`config.mk`:
```
export PLATFORM = asap7
export DESIGN_NAME = mem_access_unit
export DESIGN_NICKNAME = d
export VERILOG_FILES = /design/src/rtl/mem_access_unit_pkg.sv /design/src/rtl/mem_access_unit_wait_timer.sv /design/src/rtl/mem_access_unit.sv
export SDC_FILE = /design/constraint.sdc
export NUM_CORES = 1
export LEC_CHECK = 0
export BUFFER_PORTS_ARGS = -buffer_cell BUFx2_ASAP7_75t_R
export CAP_MARGIN = 10
export CORE_AREA = 1 1 11.7 11.9
export CORNER = BC
export CTS_BUF_LIST = BUFx8_ASAP7_75t_R
export DETAILED_ROUTE_END_ITERATION = 7
export DIE_AREA = 0 0 12.7 12.9
export MAX_ROUTING_LAYER = M5
export PLACE_DENSITY_LB_ADDON = 0.25
export SLEW_MARGIN = 10
export SYNTH_ARGS = -nofsm -noshare
export SYNTH_HDL_FRONTEND = slang
export SYNTH_HIERARCHICAL = 1
export SYNTH_MINIMUM_KEEP_SIZE = 0
export SYNTH_SLANG_ARGS = --single-unit
```
`constraint.sdc`:
```
# times in ps, capacitances in fF
create_clock -name clk -period 770 [get_ports clk]
set_clock_uncertainty 15 [all_clocks]
set_input_delay 115.5 -clock clk [delete_from_list [all_inputs] [get_ports clk]]
set_output_delay 115.5 -clock clk [all_outputs]
set_load 0.5 [all_outputs]
```
`src/rtl/mem_access_unit_pkg.sv`:
```
// Shared MEM-stage definitions: FSM state encoding and bus width defaults.
package mem_access_unit_pkg;

   localparam int DATA_W_DEF = 16;
   localparam int ADDR_W_DEF = 16;

   typedef enum logic [1:0] {
      S_IDLE = 2'd0,
      S_BUSY = 2'd1,
      S_DONE = 2'd2
   } mau_state_t;

endpackage

```
`src/rtl/mem_access_unit_wait_timer.sv`:
```
// Counts BUSY cycles of a data-memory request and flags when the
// final allowed cycle is reached without a response.
module mem_wait_timer #(
   parameter int TIMEOUT = 64
) (
   input  logic clk,
   input  logic rst_n,
   input  logic clr,
   input  logic en,
   output logic expired
);

   localparam int CW = (TIMEOUT > 1) ? $clog2(TIMEOUT) : 1;
   localparam logic [CW-1:0] LAST = CW'((TIMEOUT > 0) ? TIMEOUT - 1 : 0);

   logic [CW-1:0] cnt;

   always_ff @(posedge clk or negedge rst_n) begin
      if (!rst_n) begin
         cnt <= '0;
      end else if (clr) begin
         cnt <= '0;
      end else if (en) begin
         cnt <= cnt + 1'b1;
      end
   end

   // TIMEOUT of zero means wait forever
   assign expired = (TIMEOUT != 0) && en && (cnt == LAST);

endmodule

```
`src/rtl/mem_access_unit.sv`:
```
// MEM-stage data-memory controller: turns EX/MEM load/store control into
// a req/ready transaction, stalling upstream and bubbling mem_wb meanwhile.
module mem_access_unit
   import mem_access_unit_pkg::*;
#(
   parameter int DATA_W  = DATA_W_DEF,
   parameter int ADDR_W  = ADDR_W_DEF,
   parameter int TIMEOUT = 64
) (
   input  logic              clk,
   input  logic              rst_n,
   input  logic              mem_read_m,
   input  logic              mem_write_m,
   input  logic              reg_write_m,
   input  logic [DATA_W-1:0] alu_result_m,
   input  logic [DATA_W-1:0] write_data_m,
   output logic              reg_write_out,
   output logic [DATA_W-1:0] mem_data_m,
   output logic              stall_m,
   output logic              dmem_req,
   output logic              dmem_we,
   output logic [ADDR_W-1:0] dmem_addr,
   output logic [DATA_W-1:0] dmem_wdata,
   input  logic [DATA_W-1:0] dmem_rdata,
   input  logic              dmem_ready,
   output logic              bus_err
);

   mau_state_t        state;
   mau_state_t        next_state;
   logic              access;
   logic              expired;
   logic              we_q;
   logic [ADDR_W-1:0] addr_q;
   logic [DATA_W-1:0] wdata_q;

   assign access = mem_read_m | mem_write_m;

   mem_wait_timer #(
      .TIMEOUT(TIMEOUT)
   ) u_timer (
      .clk    (clk),
      .rst_n  (rst_n),
      .clr    (state == S_IDLE),
      .en     (state == S_BUSY),
      .expired(expired)
   );

   always_ff @(posedge clk or negedge rst_n) begin
      if (!rst_n) begin
         state <= S_IDLE;
      end else begin
         state <= next_state;
      end
   end

   always_comb begin
      next_state = state;
      unique case (state)
         S_IDLE:  if (access) next_state = S_BUSY;
         S_BUSY:  if (dmem_ready || expired) next_state = S_DONE;
         S_DONE:  next_state = S_IDLE;
         default: next_state = S_IDLE;
      endcase
   end

   always_comb begin
      stall_m  = 1'b0;
      dmem_req = 1'b0;
      unique case (state)
         S_IDLE:  stall_m = access;
         S_BUSY: begin
            stall_m  = 1'b1;
            dmem_req = 1'b1;
         end
         default: ;
      endcase
   end

   // Ready beats a coincident timeout, so it is tested first
   always_ff @(posedge clk or negedge rst_n) begin
      if (!rst_n) begin
         we_q       <= 1'b0;
         addr_q     <= '0;
         wdata_q    <= '0;
         mem_data_m <= '0;
         bus_err    <= 1'b0;
      end else begin
         if (state == S_IDLE && access) begin
            we_q    <= mem_write_m;
            addr_q  <= alu_result_m[ADDR_W-1:0];
            wdata_q <= write_data_m;
         end
         if (state == S_BUSY) begin
            if (dmem_ready) begin
               if (!we_q) mem_data_m <= dmem_rdata;
            end else if (expired) begin
               bus_err    <= 1'b1;
               mem_data_m <= '0;
            end
         end
      end
   end

   assign dmem_we       = we_q;
   assign dmem_addr     = addr_q;
   assign dmem_wdata    = wdata_q;
   assign reg_write_out = reg_write_m & ~stall_m;

endmodule

```
* Yosys cells after proc, flatten, opt, wreduce, memory -nomap -nowiden *
Index checks and enable logic that the tools add are counted.

word-level totals
  output and inout port bits = 53
  input port bits = 54
  register bits after elaboration = 58

cells by class
  bitwise operators = 4
  equal/unequal tests = 5
  reductions and logical operators = 9
  $add $sub $neg = 1
  multiplexer cells = 10

operators with widths
  operator                                                               number
  16-bit two-way mux                                                     3
  6-bit two-way mux                                                      2
  6-bit by 1-bit adder with 6-bit output, second input constant          1
  6-bit equality test, second input constant                             1
  2-bit != test, second input constant                                   3
  3-bit AND reduction                                                    2
  2-bit two-way mux                                                      2
  2-bit case mux with 2 select lines                                     1
  2-bit nonzero test                                                     2
  2-bit by 1-bit equality test with 1-bit output, second input constant  1
  1-bit logical AND                                                      2
  2-bit logical NOT                                                      1
  1-bit NOT                                                              2
  1-bit case mux with 2 select lines                                     1
  2-bit AND reduction                                                    1
  1-bit bitwise AND                                                      1
  1-bit logical OR                                                       1
  1-bit two-way mux                                                      1
  1-bit bitwise OR                                                       1

* Depth between registers and ports, before layout *
Gate-level depths: netlist (run 1).

  depth in word-level cells = 5
  mapped depth = 11

* Hierarchy *
The synthesis (run 1) kept the hierarchy.

by module, submodules not included
  module           area an instance (um2)  cells each  instances  sequential area each (um2)
  mem_access_unit  35.036                  232         1          19.712
  mem_wait_timer   4.214                   27          1          2.274

* Least setup slack after synthesis (run 1) *
OpenSTA, ideal clock, no wires.

  kind = input-to-output
  start point = input mem_read_m
  end point = output reg_write_out
  buffers on the path = 1
  stages on the path = 4
  arrival = 184.6 ps
  slack = 454.9 ps
  cells stage by stage = OA21x2 -> BUFx12f -> OR3x1 -> INVx1

between the ends
  cells in the longest elaborated chain, start to end = 4

ends and longest elaborated chain
  element                             RTL line                source
  start, declared                     mem_access_unit.sv:12   input logic mem_read_m,
  1-bit bitwise OR                    mem_access_unit.sv:37   assign access = mem_read_m | mem_write_m;
  1-bit case mux with 2 select lines  mem_access_unit.sv:70   unique case (state)
  1-bit NOT                           mem_access_unit.sv:108  assign reg_write_out = reg_write_m & ~stall_m;
  1-bit bitwise AND                   mem_access_unit.sv:108
  end, declared                       mem_access_unit.sv:17   output logic reg_write_out,

No other way between the ends.

* Final worst setup path (run 1) *
  start point = input mem_read_m
  end point = output stall_m

between the ends
  cells in the longest elaborated chain, start to end = 2

ends and longest elaborated chain
  element                             RTL line               source
  1-bit bitwise OR                    mem_access_unit.sv:37
  1-bit case mux with 2 select lines  mem_access_unit.sv:70
  end, declared                       mem_access_unit.sv:19  output logic stall_m,

No other way between the ends.

==> summary.md, run 1 <==
| Metric | Value |
|---|---|
| Hold Crit Class | `reg2reg` |
| Drt drc | `0` |
| Peak supply drop | `about 0.0034 V` |
| # hold bufs at CTS | `0` |
| Inst Count DP | `488` |
| Total GRT Usage | `a little under 8%` |
| Clock buffer count from CTS | `9` |
| Placer Congestion | `around 0.54` |
| Reg2Reg Depth | `9` |
| Wire length per cell | `1.54 µm` |
| H-Tree Depth | `3` |
| Reg clk slew, reported paths | `around 11 ps` |
| Setup crit start kind | `input port` |
| Layout Nets | `~470` |
| GR Overflow Total | `0` |
| CP required | `640 ps` |
| FF-to-FF Start | `state[0]$_DFFE_PN0P_` |
| Largest net degree at the start of global routing | `59` |
| Die width | `around 13 µm` |
| Post_cts resized | `0` |
| Flops & latches, synth | `58` |
| P_sw | `0.183 mW` |
| Dominant cells by area after synthesis | `DFFASRHQNx1 56%, AO21x2 11%, NOR2x1 7.1%` |
| Distinct cells, synth | `28` |
| Post-DP HPWL | `around 570 µm` |
| Vias in the first global route | `approximately 2,700` |
| Max frequency | `roughly 2400 MHz` |
| Crit path DAT | `slightly below 300 ps` |
| Synth top area share | `between 50% and 60%` |
| Synth Area per Inst | `between 0.15 and 0.2 µm²` |
| M3 capacity usage during global routing | `10.2%` |
| Vias/cell | `around 5.5` |
| Final cell count without fillers | `504` |
| Buffers on Ports | `~110` |
| CP endpoint | `stall_m` |
| Worst slew pin tran | `around 200 ps` |
| Setup bufs post-CTS | `0` |
| Register area | `about 22 µm²` |
| Status | `complete, no violations` |
| Clock sinks | `between 50 and 60` |
| WL final | `776 µm` |
| Most Crowded Layer GR | `M2` |
| Sequential power share | `between 30% and 40%` |
| Fill count | `about 600` |
| Ports | `107` |
| CTS tree | `built` |
| Worst-Skew Late Latency | `around 39 ps` |
| Area leader, netlist | `DFFASRHQNx1` |
| Die Height | `~13 µm` |
| Synth warn | `33` |
| Area grow syn2layout | `32.1%` |
| Crit path kind | `in2out` |
| Final Util | `between 40% and 50%` |
| Max-Cap Viols | `0` |
| Iteration-0 DRC Markers | `31` |
| Multi-input logic area | `12.4 µm²` |
| RSZ-0062 raised after global routing | `no` |
| Post-synthesis cell count | `259` |
| CTS root buffer | `BUFx8` |
| CP endpoint kind | `primary output` |
| Post-Syn Area | `between 30 and 40 µm²` |
| Site row count | `40` |
| Final setup viols | `0` |
| Sequential-to-total area share from yosys stat | `roughly 56%` |
| First-pass DRT Iterations | `2` |
| Final Hold Vio Count | `0` |
| Switching share of total power | `32.6%` |
| Antenna Nets Post-Route | `0` |
| Slew Viols, Final | `0` |
| Antenna cells | `0` |
| Reg2reg end | `mem_data_m[9]$_DFFE_PN0P_` |
| Clock power frac | `a little under a fifth` |
| Int Power | `approximately 0.38 mW` |
| Vias | `~2,800` |
| Setup slack, reg-to-reg | `480 ps` |
| GR Layer Usage M4 | `2.48%` |
| Comb power frac | `42.2%` |
| Power Dens Cells | `roughly 11,000 nW/µm²` |
| Fin crit period | `421 ps` |
| Global routing usage on M2 | `roughly 14%` |
| Fraction of layout cells with a size suffix above 1 | `between 40% and 50%` |
| CTS Buffer Depth | `2` |
| Leak | `roughly 22 nW` |
| Global-route wire length before repair | `about 1.3 mm` |
| Period utilization | `a little over half` |
| Slew headroom | `a little under two fifths` |
| Die ar. | `~160 µm²` |
| Starting Density | `approximately a third` |
| Setup TNS | `0 ps` |
| Critical Path Fanout Max | `between 40 and 50` |
| Worst Setup SP | `mem_read_m` |
| Core area | `about 110 µm²` |
## cells in the final DEF, fill, tap and decap left out, types with 2 or more instances in the layout
| master | n |
|---|---|
| INVx1 | 60 |
| AND3x1 | 5 |
| NAND2x1 | 4 |
| OA21x2 | 2 |
| BUFx2 | 106 |
| DFFASRHQNx1 | 58 |
| AND2x2 | 2 |
| BUFx8 | 11 |
| OR3x1 | 2 |
| AND4x1 | 16 |
| NOR2x1 | 32 |
| AO21x2 | 41 |
| AND2x4 | 2 |
| TIEHIx1 | 58 |
| INVx3 | 2 |
| AO21x1 | 11 |
## Yosys cell counts
library cell and instances:
TIEHIx1 2, OR2x4 1, AO21x2 41, BUFx12f 4
NOR2x1 32, OR3x4 1, BUFx2 4, OR3x1 2
XOR2x2 1, NAND2x2 1, AND3x1 5, OR2x2 1
AND3x2 1, INVx1 57, NAND2x1 4, OA21x2 2
OR5x1 1, DFFASRHQNx1 58, AOI21x1 1, AND2x4 2
BUFx6f 5, BUFx4f 1, AND2x2 2, OR4x2 1
INVx3 1, OAI21x1 1, AO21x1 11, AND4x1 16
## sequential cells by signal, summed over array words and instances (netlist names)
name and cells:
bus_err 1, dmem_addr 16, dmem_wdata 16, dmem_we 1, mem_data_m 16, state 2, u_timer/cnt 6
## area by class of cell
type | instances | area share, %
clock inverters | 5 | 0.506
multi-input cells | 127 | 24.0
repair buffers | 107 | 15.1
inverters | 58 | 4.95
clock buffers | 11 | 3.71
tie cells | 58 | 4.89
flip-flops and latches | 58 | 42.4
well taps | 80 | 4.50
## worst min-delay path by stage
stage                                     from                         end  slack (ps)  cells after the start
global placement    u_timer/cnt[3]$_DFFE_PN0P_  u_timer/cnt[3]$_DFFE_PN0P_          32                      2
floorplan                  bus_err$_DFFE_PN0P_         bus_err$_DFFE_PN0P_          30                      2
CTS                        bus_err$_DFFE_PN0P_         bus_err$_DFFE_PN0P_          33                      2
detailed placement         bus_err$_DFFE_PN0P_         bus_err$_DFFE_PN0P_          32                      2
finish                     bus_err$_DFFE_PN0P_         bus_err$_DFFE_PN0P_          32                      2
global route               bus_err$_DFFE_PN0P_         bus_err$_DFFE_PN0P_          35                      2
## stage by stage
stage | worst slack, ps | cell area [µm²] | hold slack [ps] | power (mW)
finish | 349 | 51.8 | 31.9 | 0.562
global route | 345 | 51.8 | 34.9 | 0.587
CTS | 355 | 51.8 | 32.5 | 0.568
detailed placement | 355 | 49.7 | 31.8 | 0.458
global placement | 356 | 49.7 | 32.0 | 0.457
floorplan | 455 | 41.7 | 29.9 | 0.407
## cell families (layout without fill, tap and decap cells)
kind of cell / after synthesis / after routing / share of synthesized area [%]
buffers and inverters: 72 / 181 / 12.1
AND/OR/NAND/NOR: 70 / 70 / 17.0
flip-flops: 58 / 58 / 56.0
AO/OA/AOI/OAI: 56 / 56 / 14.2
other: 2 / 58 / 0.223
XOR/XNOR: 1 / 1 / 0.409
## worst max-delay path: stages
cell and delay, ps:
BUFx2 13, OA21x2 39, BUFx3 51, OR2x2 33, BUFx2 14
## power by group through the flow
stage	clock network, mW	logic (mW)	registers (mW)
after CTS	0.110	0.240	0.218
after floorplan	0	0.196	0.210
after detailed placement	0	0.239	0.219
after global routing	0.114	0.252	0.221
after global placement	0	0.238	0.219
final	0.108	0.237	0.217
## per-layer routing
layer	share of wire, %	routed length, µm	vias up
M5	6.1	47	0
M4	8.6	67	67
M7	0	0	-
M6	0	0	0
M2	44	338	1489
M3	42	323	155
M1	-	-	1070
No activity file was read; power rests on OpenSTA's default activity.
==> inputs of run 2 (changes only) <==
--- a/config.mk
+++ b/config.mk
@@ -5,13 +5,14 @@
 export SDC_FILE = /design/constraint.sdc
 export NUM_CORES = 1
 export LEC_CHECK = 0
+export ABC_AREA = 1
 export BUFFER_PORTS_ARGS = -buffer_cell BUFx2_ASAP7_75t_R
 export CAP_MARGIN = 10
-export CORE_AREA = 1 1 11.7 11.9
+export CORE_AREA = 1 1 12.4 12.6
 export CORNER = BC
 export CTS_BUF_LIST = BUFx8_ASAP7_75t_R
 export DETAILED_ROUTE_END_ITERATION = 7
-export DIE_AREA = 0 0 12.7 12.9
+export DIE_AREA = 0 0 13.4 13.6
 export MAX_ROUTING_LAYER = M5
 export PLACE_DENSITY_LB_ADDON = 0.25
 export SLEW_MARGIN = 10
==> constraint.sdc (replaced) <==
# times in ps, capacitances in fF
create_clock -name clk -period 355 [get_ports clk]
set_clock_uncertainty 15 [all_clocks]
set_input_delay 53.25 -clock clk [delete_from_list [all_inputs] [get_ports clk]]
set_output_delay 53.25 -clock clk [all_outputs]
set_load 0.5 [all_outputs]
==> summary.md, run 2 <==
| Metric | Value |
|---|---|
| Global-route wire length before repair | `1.35 mm (+7.2%)` |
| CTS root buffer | `BUFx8` |
| Total power | `1.26 mW (+120%)` |
| Setup slack, reg-to-reg | `84 ps (-396 ps)` |
| Peak supply drop | `0.00480 V (+42%)` |
| Multi-input logic area | `18.4 µm² (+48%)` |
| Worst slew pin tran | `198 ps (-0.0881 ps)` |
| CTS tree | `built` |
| GR Overflow Total | `0 (unchanged)` |
| CP max stage cell | `DFFASRHQNx1` |
| CP endpoint kind | `flop` |
| Sequential-to-total area share from yosys stat | `49.2% (-6.8 points)` |
| Critical Path Fanout Max | `9 (-80%)` |
| Antenna Nets Post-Route | `0 (unchanged)` |
| Iteration-0 DRC Markers | `52 (+68%)` |
| Register area | `22.0 µm² (unchanged)` |
| First-pass DRT Iterations | `2 (unchanged)` |
| Post-Syn Area | `44.7 µm² (+14%)` |
| DP Area | `56.3 µm² (+13%)` |
| Total GRT Usage | `7.66% (-0.13 points)` |
| Final setup viols | `0 (unchanged)` |
| Worst Path Buf+Inv | `3 (unchanged)` |
| Most instantiated cells after synthesis | `58 x DFFASRHQNx1, 58 x INVx1, 56 x OAI21x1, 50 x NAND2x1, 24 x NAND2x2` |
| Vias | `2,915 (+4.8%)` |
| Drt drc | `0 (unchanged)` |
| Worst-Skew Late Latency | `39 ps (about the same)` |
| Setup bufs post-CTS | `0 (unchanged)` |
| Fill count | `649 (+8.7%)` |
| Area leader, netlist | `DFFASRHQNx1` |
| Reg clk slew, reported paths | `11 ps (about the same)` |
| Post-synthesis cell count | `304 (+17%)` |
| Fin crit period | `roughly 270 ps` |
| Crit path DAT | `282 ps (-9 ps)` |
| Core area | `129 µm² (+12%)` |
| Flops & latches, synth | `58 (unchanged)` |
| Most common cell after layout, fill and taps aside | `BUFx2` |
| Commonest non-fill, non-tap cells in the layout | `106 x BUFx2, 59 x INVx1, 58 x DFFASRHQNx1, 58 x TIEHIx1, 56 x OAI21x1` |
| Crit path kind | `reg2reg` |
| WL final | `816 µm (+5.2%)` |
| Post_cts resized | `0 (unchanged)` |
| Antenna cells | `0 (unchanged)` |
| Layout Nets | `521 (+10%)` |
| RSZ-0062 raised after global routing | `no` |
| Synth top area share | `49.2% (-6.8 points)` |
| Period utilization | `76.3%` |
| Largest net degree at the start of global routing | `66 (+12%)` |
| CP dominant cell by count | `NAND2x2` |
| Starting Density | `34.8% (+0.59 points)` |
| H-Tree Depth | `3 (unchanged)` |
| Die width | `13.4 µm (+5.5%)` |
| Synth warn | `33 (unchanged)` |
| CTS Buffer Depth | `2 (unchanged)` |
| Dominant cells by area after synthesis | `DFFASRHQNx1 49%, OAI21x1 15%, NAND2x1 9.8%` |
| Clock buffer count from CTS | `9 (unchanged)` |
| Final Hold Vio Count | `0 (unchanged)` |
| Setup crit start kind | `flop` |
| Area grow syn2layout | `30.7%` |
| Fin area | `58.4 µm² (+13%)` |
| Slew headroom | `38.2% (about the same)` |
| Ports | `107 (unchanged)` |
| Clock sinks | `58 (unchanged)` |
| Synth Flop Type | `DFFASRHQNx1` |
| CP delay by family, top | `simple AND/OR/NAND/NOR gates` |
| Dpl ws | `85.4 ps (-269 ps)` |
| Asr flop ratio synth | `100% (unchanged)` |
| Status | `complete, no violations` |
| Setup TNS | `0 ps (unchanged)` |
| Wire length per cell | `1.47 µm (-4.7%)` |
| CP required | `366 ps (-273 ps)` |
| Distinct cells, synth | `22 (-21%)` |
| Post-DP HPWL | `639 µm (+12%)` |
| Vias/cell | `5.24 (-5.0%)` |
| # hold bufs at CTS | `0 (unchanged)` |
| Leak | `27.3 nW (+23%)` |
| Placer Congestion | `0.577 (+6.1%)` |
| Site row count | `42 (+5.0%)` |
| Buffers on Ports | `106 (unchanged)` |
| Power Dens Cells | `21,600 nW/µm² (+99%)` |
| CP Cell Sequence | `INVx1 -> NOR2x2 -> INVx2 -> OR2x2 -> NOR2x1 -> NAND2x2 -> AOI21x1 -> BUFx6f -> NAND2x2 -> NAND2x2` |
| Slowest stage delay, CP | `52 ps (about the same)` |
| Die ar. | `182 µm² (+11%)` |
| Synth Area per Inst | `0.147 µm² (-3.0%)` |
| Max-Cap Viols | `0 (unchanged)` |
| Final WS setup | `84.0 ps (-265 ps)` |
| Max frequency | `around 3700 MHz` |
| Die Height | `13.6 µm (+5.4%)` |
| Fraction of layout cells with a size suffix above 1 | `37.5% (-3.8 points)` |
| Vias in the first global route | `2,887 (+7.3%)` |
| Hold Crit Class | `in2reg` |
| Slew Viols, Final | `0 (unchanged)` |
==> run 2: final timing paths <==
kind	cells after the start	endpoint	startpoint
max in group asynchronous	1	mem_data_m[5]$_DFFE_PN0P_	rst_n
worst min-delay path	3	dmem_wdata[1]$_DFFE_PN0P_	write_data_m[1]
worst min register to register	1	dmem_wdata[10]$_DFFE_PN0P_	dmem_wdata[10]$_DFFE_PN0P_
worst max register to register	10	mem_data_m[8]$_DFFE_PN0P_	state[1]$_DFFE_PN0P_
worst max-delay path	10	mem_data_m[8]$_DFFE_PN0P_	state[1]$_DFFE_PN0P_
min in group asynchronous	1	dmem_wdata[13]$_DFFE_PN0P_	rst_n
==> run 2: worst reg2reg max path, stage delays in order, from the launching register on <==
cell,delay (ps)
DFFASRHQNx1,52
INVx1,16
NOR2x2,20
INVx2,15
OR2x2,22
NOR2x1,15
NAND2x2,9
AOI21x1,40
BUFx6f,31
NAND2x2,14
NAND2x2,9
==> run 2: cell type report <==
type	instances	area share, %
Clock buffer	10	3.00
Clock inverter	6	0.674
Inverter	63	4.99
Multi-Input combinational cell	169	31.4
Sequential cell	58	37.6
Tap cell	84	4.19
Tie cell	58	4.34
Timing Repair Buffer	108	13.7
==> run 2: power breakdown <==
part	total [mW]	leakage (nW)	internal [mW]	switching (mW)
Clock	0.230	1.77	0.133	0.0971
Sequential	0.474	6.47	0.394	0.0799
Combinational	0.556	19.1	0.234	0.322
Total	1.26	27.3	0.761	0.499
==> run 2: cells by family after synthesis <==
family / share of synthesized area, %
other cells: 0.196
flops: 49.2
simple gates: 24.6
compound gates: 16.4
buf+inv: 9.66
==> run 2: per-layer routing <==
layer  vias to the layer above  GRT usage, %  wire length [µm]
M2                        1532          13.8               358
M4                          42          2.75                83
M1                        1174             -                 -
M5                           0          2.50                34
M7                           -             -                 0
M6                           0             -                 0
M3                         167          10.1               340
==> run 2: through the flow <==
step / util, % / hold WS (ps) / instances
detailed placement: 43.8 / 23.1 / 540
global placement: 43.8 / 22.7 / 540
global route: 45.4 / 10.8 / 556
finish: 45.4 / 12.0 / 556
CTS: 45.4 / 11.2 / 556
floorplan: - / 20.9 / 360
==> inputs of run 3 (changes only) <==
==> constraint.sdc (replaced) <==
# times in ps, capacitances in fF
create_clock -name clk -period 220 [get_ports clk]
set_clock_uncertainty 15 [all_clocks]
set_input_delay 33 -clock clk [delete_from_list [all_inputs] [get_ports clk]]
set_output_delay 33 -clock clk [all_outputs]
set_load 0.5 [all_outputs]
==> summary.md, run 3 (synthesis results as in run 2) <==
| Metric | Value |
|---|---|
| Slew Viols, Final | `0 (unchanged)` |
| Die ar. | `182 µm² (unchanged)` |
| GR Overflow Total | `0 (unchanged)` |
| Hold Crit Class | `in2async` |
| Worst slew pin tran | `117 ps (-81.1 ps)` |
| Vias/cell | `5.29 (+0.85%)` |
| WL final | `876 µm (+7.4%)` |
| CTS Buffer Depth | `2 (unchanged)` |
| Layout Nets | `571 (+9.6%)` |
| Clock sinks | `58 (unchanged)` |
| Power Dens Cells | `33,900 nW/µm² (+57%)` |
| Wire length per cell | `1.45 µm (-1.3%)` |
| Crit path DAT | `165 ps (-117 ps)` |
| Dpl ws | `6.23 ps (-79.2 ps)` |
| Total GRT Usage | `8.08% (+0.43 points)` |
| Area grow syn2layout | `40.9%` |
| Iteration-0 DRC Markers | `29 (-44%)` |
| CTS tree | `built` |
| RSZ-0062 raised after global routing | `yes` |
| Post-DP HPWL | `649 µm (+1.6%)` |
| Placer Congestion | `0.587 (+1.8%)` |
| Setup TNS | `0 ps (unchanged)` |
| Core area | `129 µm² (unchanged)` |
| Largest net degree at the start of global routing | `66 (unchanged)` |
| CP endpoint kind | `primary output` |
| Drt drc | `0 (unchanged)` |
| Ports | `107 (unchanged)` |
| Reg clk slew, reported paths | `10 ps (about the same)` |
| Period utilization | `a little over nine tenths` |
| Starting Density | `34.8% (unchanged)` |
| Leak | `31.1 nW (+14%)` |
| Vias | `3,199 (+9.7%)` |
| Max frequency | `4690 MHz` |
| Antenna Nets Post-Route | `0 (unchanged)` |
| CP required | `172 ps (-194 ps)` |
| Peak supply drop | `0.00774 V (+61%)` |
| First-pass DRT Iterations | `2 (unchanged)` |
| H-Tree Depth | `3 (unchanged)` |
| CTS root buffer | `BUFx8` |
| Final setup viols | `0 (unchanged)` |
| Die width | `13.4 µm (unchanged)` |
| Hold_ws | `2.53 ps (-9.51 ps)` |
| Most common cell after layout, fill and taps aside | `BUFx2` |
| Clock buffer count from CTS | `9 (unchanged)` |
| Slew headroom | `63.5% (+25 points)` |
| Setup crit start kind | `flop` |
| Worst-Skew Late Latency | `39 ps (about the same)` |
| Die Height | `13.6 µm (unchanged)` |
| Commonest non-fill, non-tap cells in the layout | `140 x BUFx2, 58 x INVx1, 58 x DFFASRHQNx1, 58 x TIEHIx1, 56 x OAI21x1` |
| Antenna cells | `0 (unchanged)` |
| Critical Path Fanout Max | `3 (-6)` |
| Site row count | `42 (unchanged)` |
| Crit path kind | `reg2out` |
| Status | `complete, no violations` |
| Global-route wire length before repair | `1.44 mm (+7.0%)` |
| Vias in the first global route | `3,103 (+7.5%)` |
| Final WS setup | `6.68 ps (-77.3 ps)` |
| Fraction of layout cells with a size suffix above 1 | `44.1% (+6.6 points)` |
| Buffers on Ports | `106 (unchanged)` |
| Max-Cap Viols | `0 (unchanged)` |
| Fin crit period | `about 210 ps` |
| Final Hold Vio Count | `0 (unchanged)` |
run 3: cell type report:
type	instances	area [µm²]
Sequential cell	58	22.0
Fill cell	671	65.6
Timing Repair Buffer	158	12.4
Clock inverter	4	0.219
Tie cell	58	2.54
Inverter	63	2.95
Multi-Input combinational cell	169	18.5
Tap cell	84	2.45
Clock buffer	11	1.92
run 3: what timing repair did:
action | 4_1_cts | 5_1_grt
setup endpoints to repair | 2 | 11
gates resized for setup | 1 | 1
pin swaps | 1 | 2
hold buffers | 34 | 0
endpoints found under the hold margin | 46 | 0
setup buffers | 3 | 4
run 3: metal layers:
layer	share of wire [%]	routed length [µm]	track usage (%)	vias up
M4	9.7	85	3.05	42
M2	42	371	13.9	1731
M1	-	-	-	1273
M6	0	0	-	0
M5	5.1	45	2.64	0
M3	43	374	11.1	153
M7	0	0	-	-
run 3: power breakdown:
group	switching [mW]	internal, mW	total (mW)
clock	0.147	0.230	0.377
sequential	0.120	0.636	0.756
combinational	0.552	0.450	1.00
run 3: worst max-delay path: stages, from the launching register on:
cell and delay [ps]:
DFFASRHQNx1 42, BUFx3 18, NAND2x2 12, NOR2x2 11, INVx3 9, AND3x1 18
BUFx2 13
run 3: per-stage QoR:
step	util (%)	area (µm²)	total power, mW	std cells
global route	49.0	63.0	2.23	605
detailed placement	44.7	57.5	1.72	549
CTS	48.6	62.5	2.13	601
floorplan	-	47.3	1.41	360
global placement	44.7	57.5	1.71	549
finish	49.0	63.0	2.13	605
run 3: worst paths after layout:
path,from,to,slack (ps),cells past startpoint
hold / removal,rst_n,dmem_wdata[11]$_DFFE_PN0P_,3,3
max in group asynchronous,rst_n,u_timer/cnt[0]$_DFFE_PN0P_,150,3
setup reg to reg,state[1]$_DFFE_PN0P_,dmem_wdata[0]$_DFFE_PN0P_,9,7
min in group clk,write_data_m[4],dmem_wdata[4]$_DFFE_PN0P_,4,4
setup / recovery,state[1]$_DFFE_PN0P_,reg_write_out,7,6
hold reg to reg,dmem_addr[15]$_DFFE_PN0P_,dmem_addr[15]$_DFFE_PN0P_,23,1
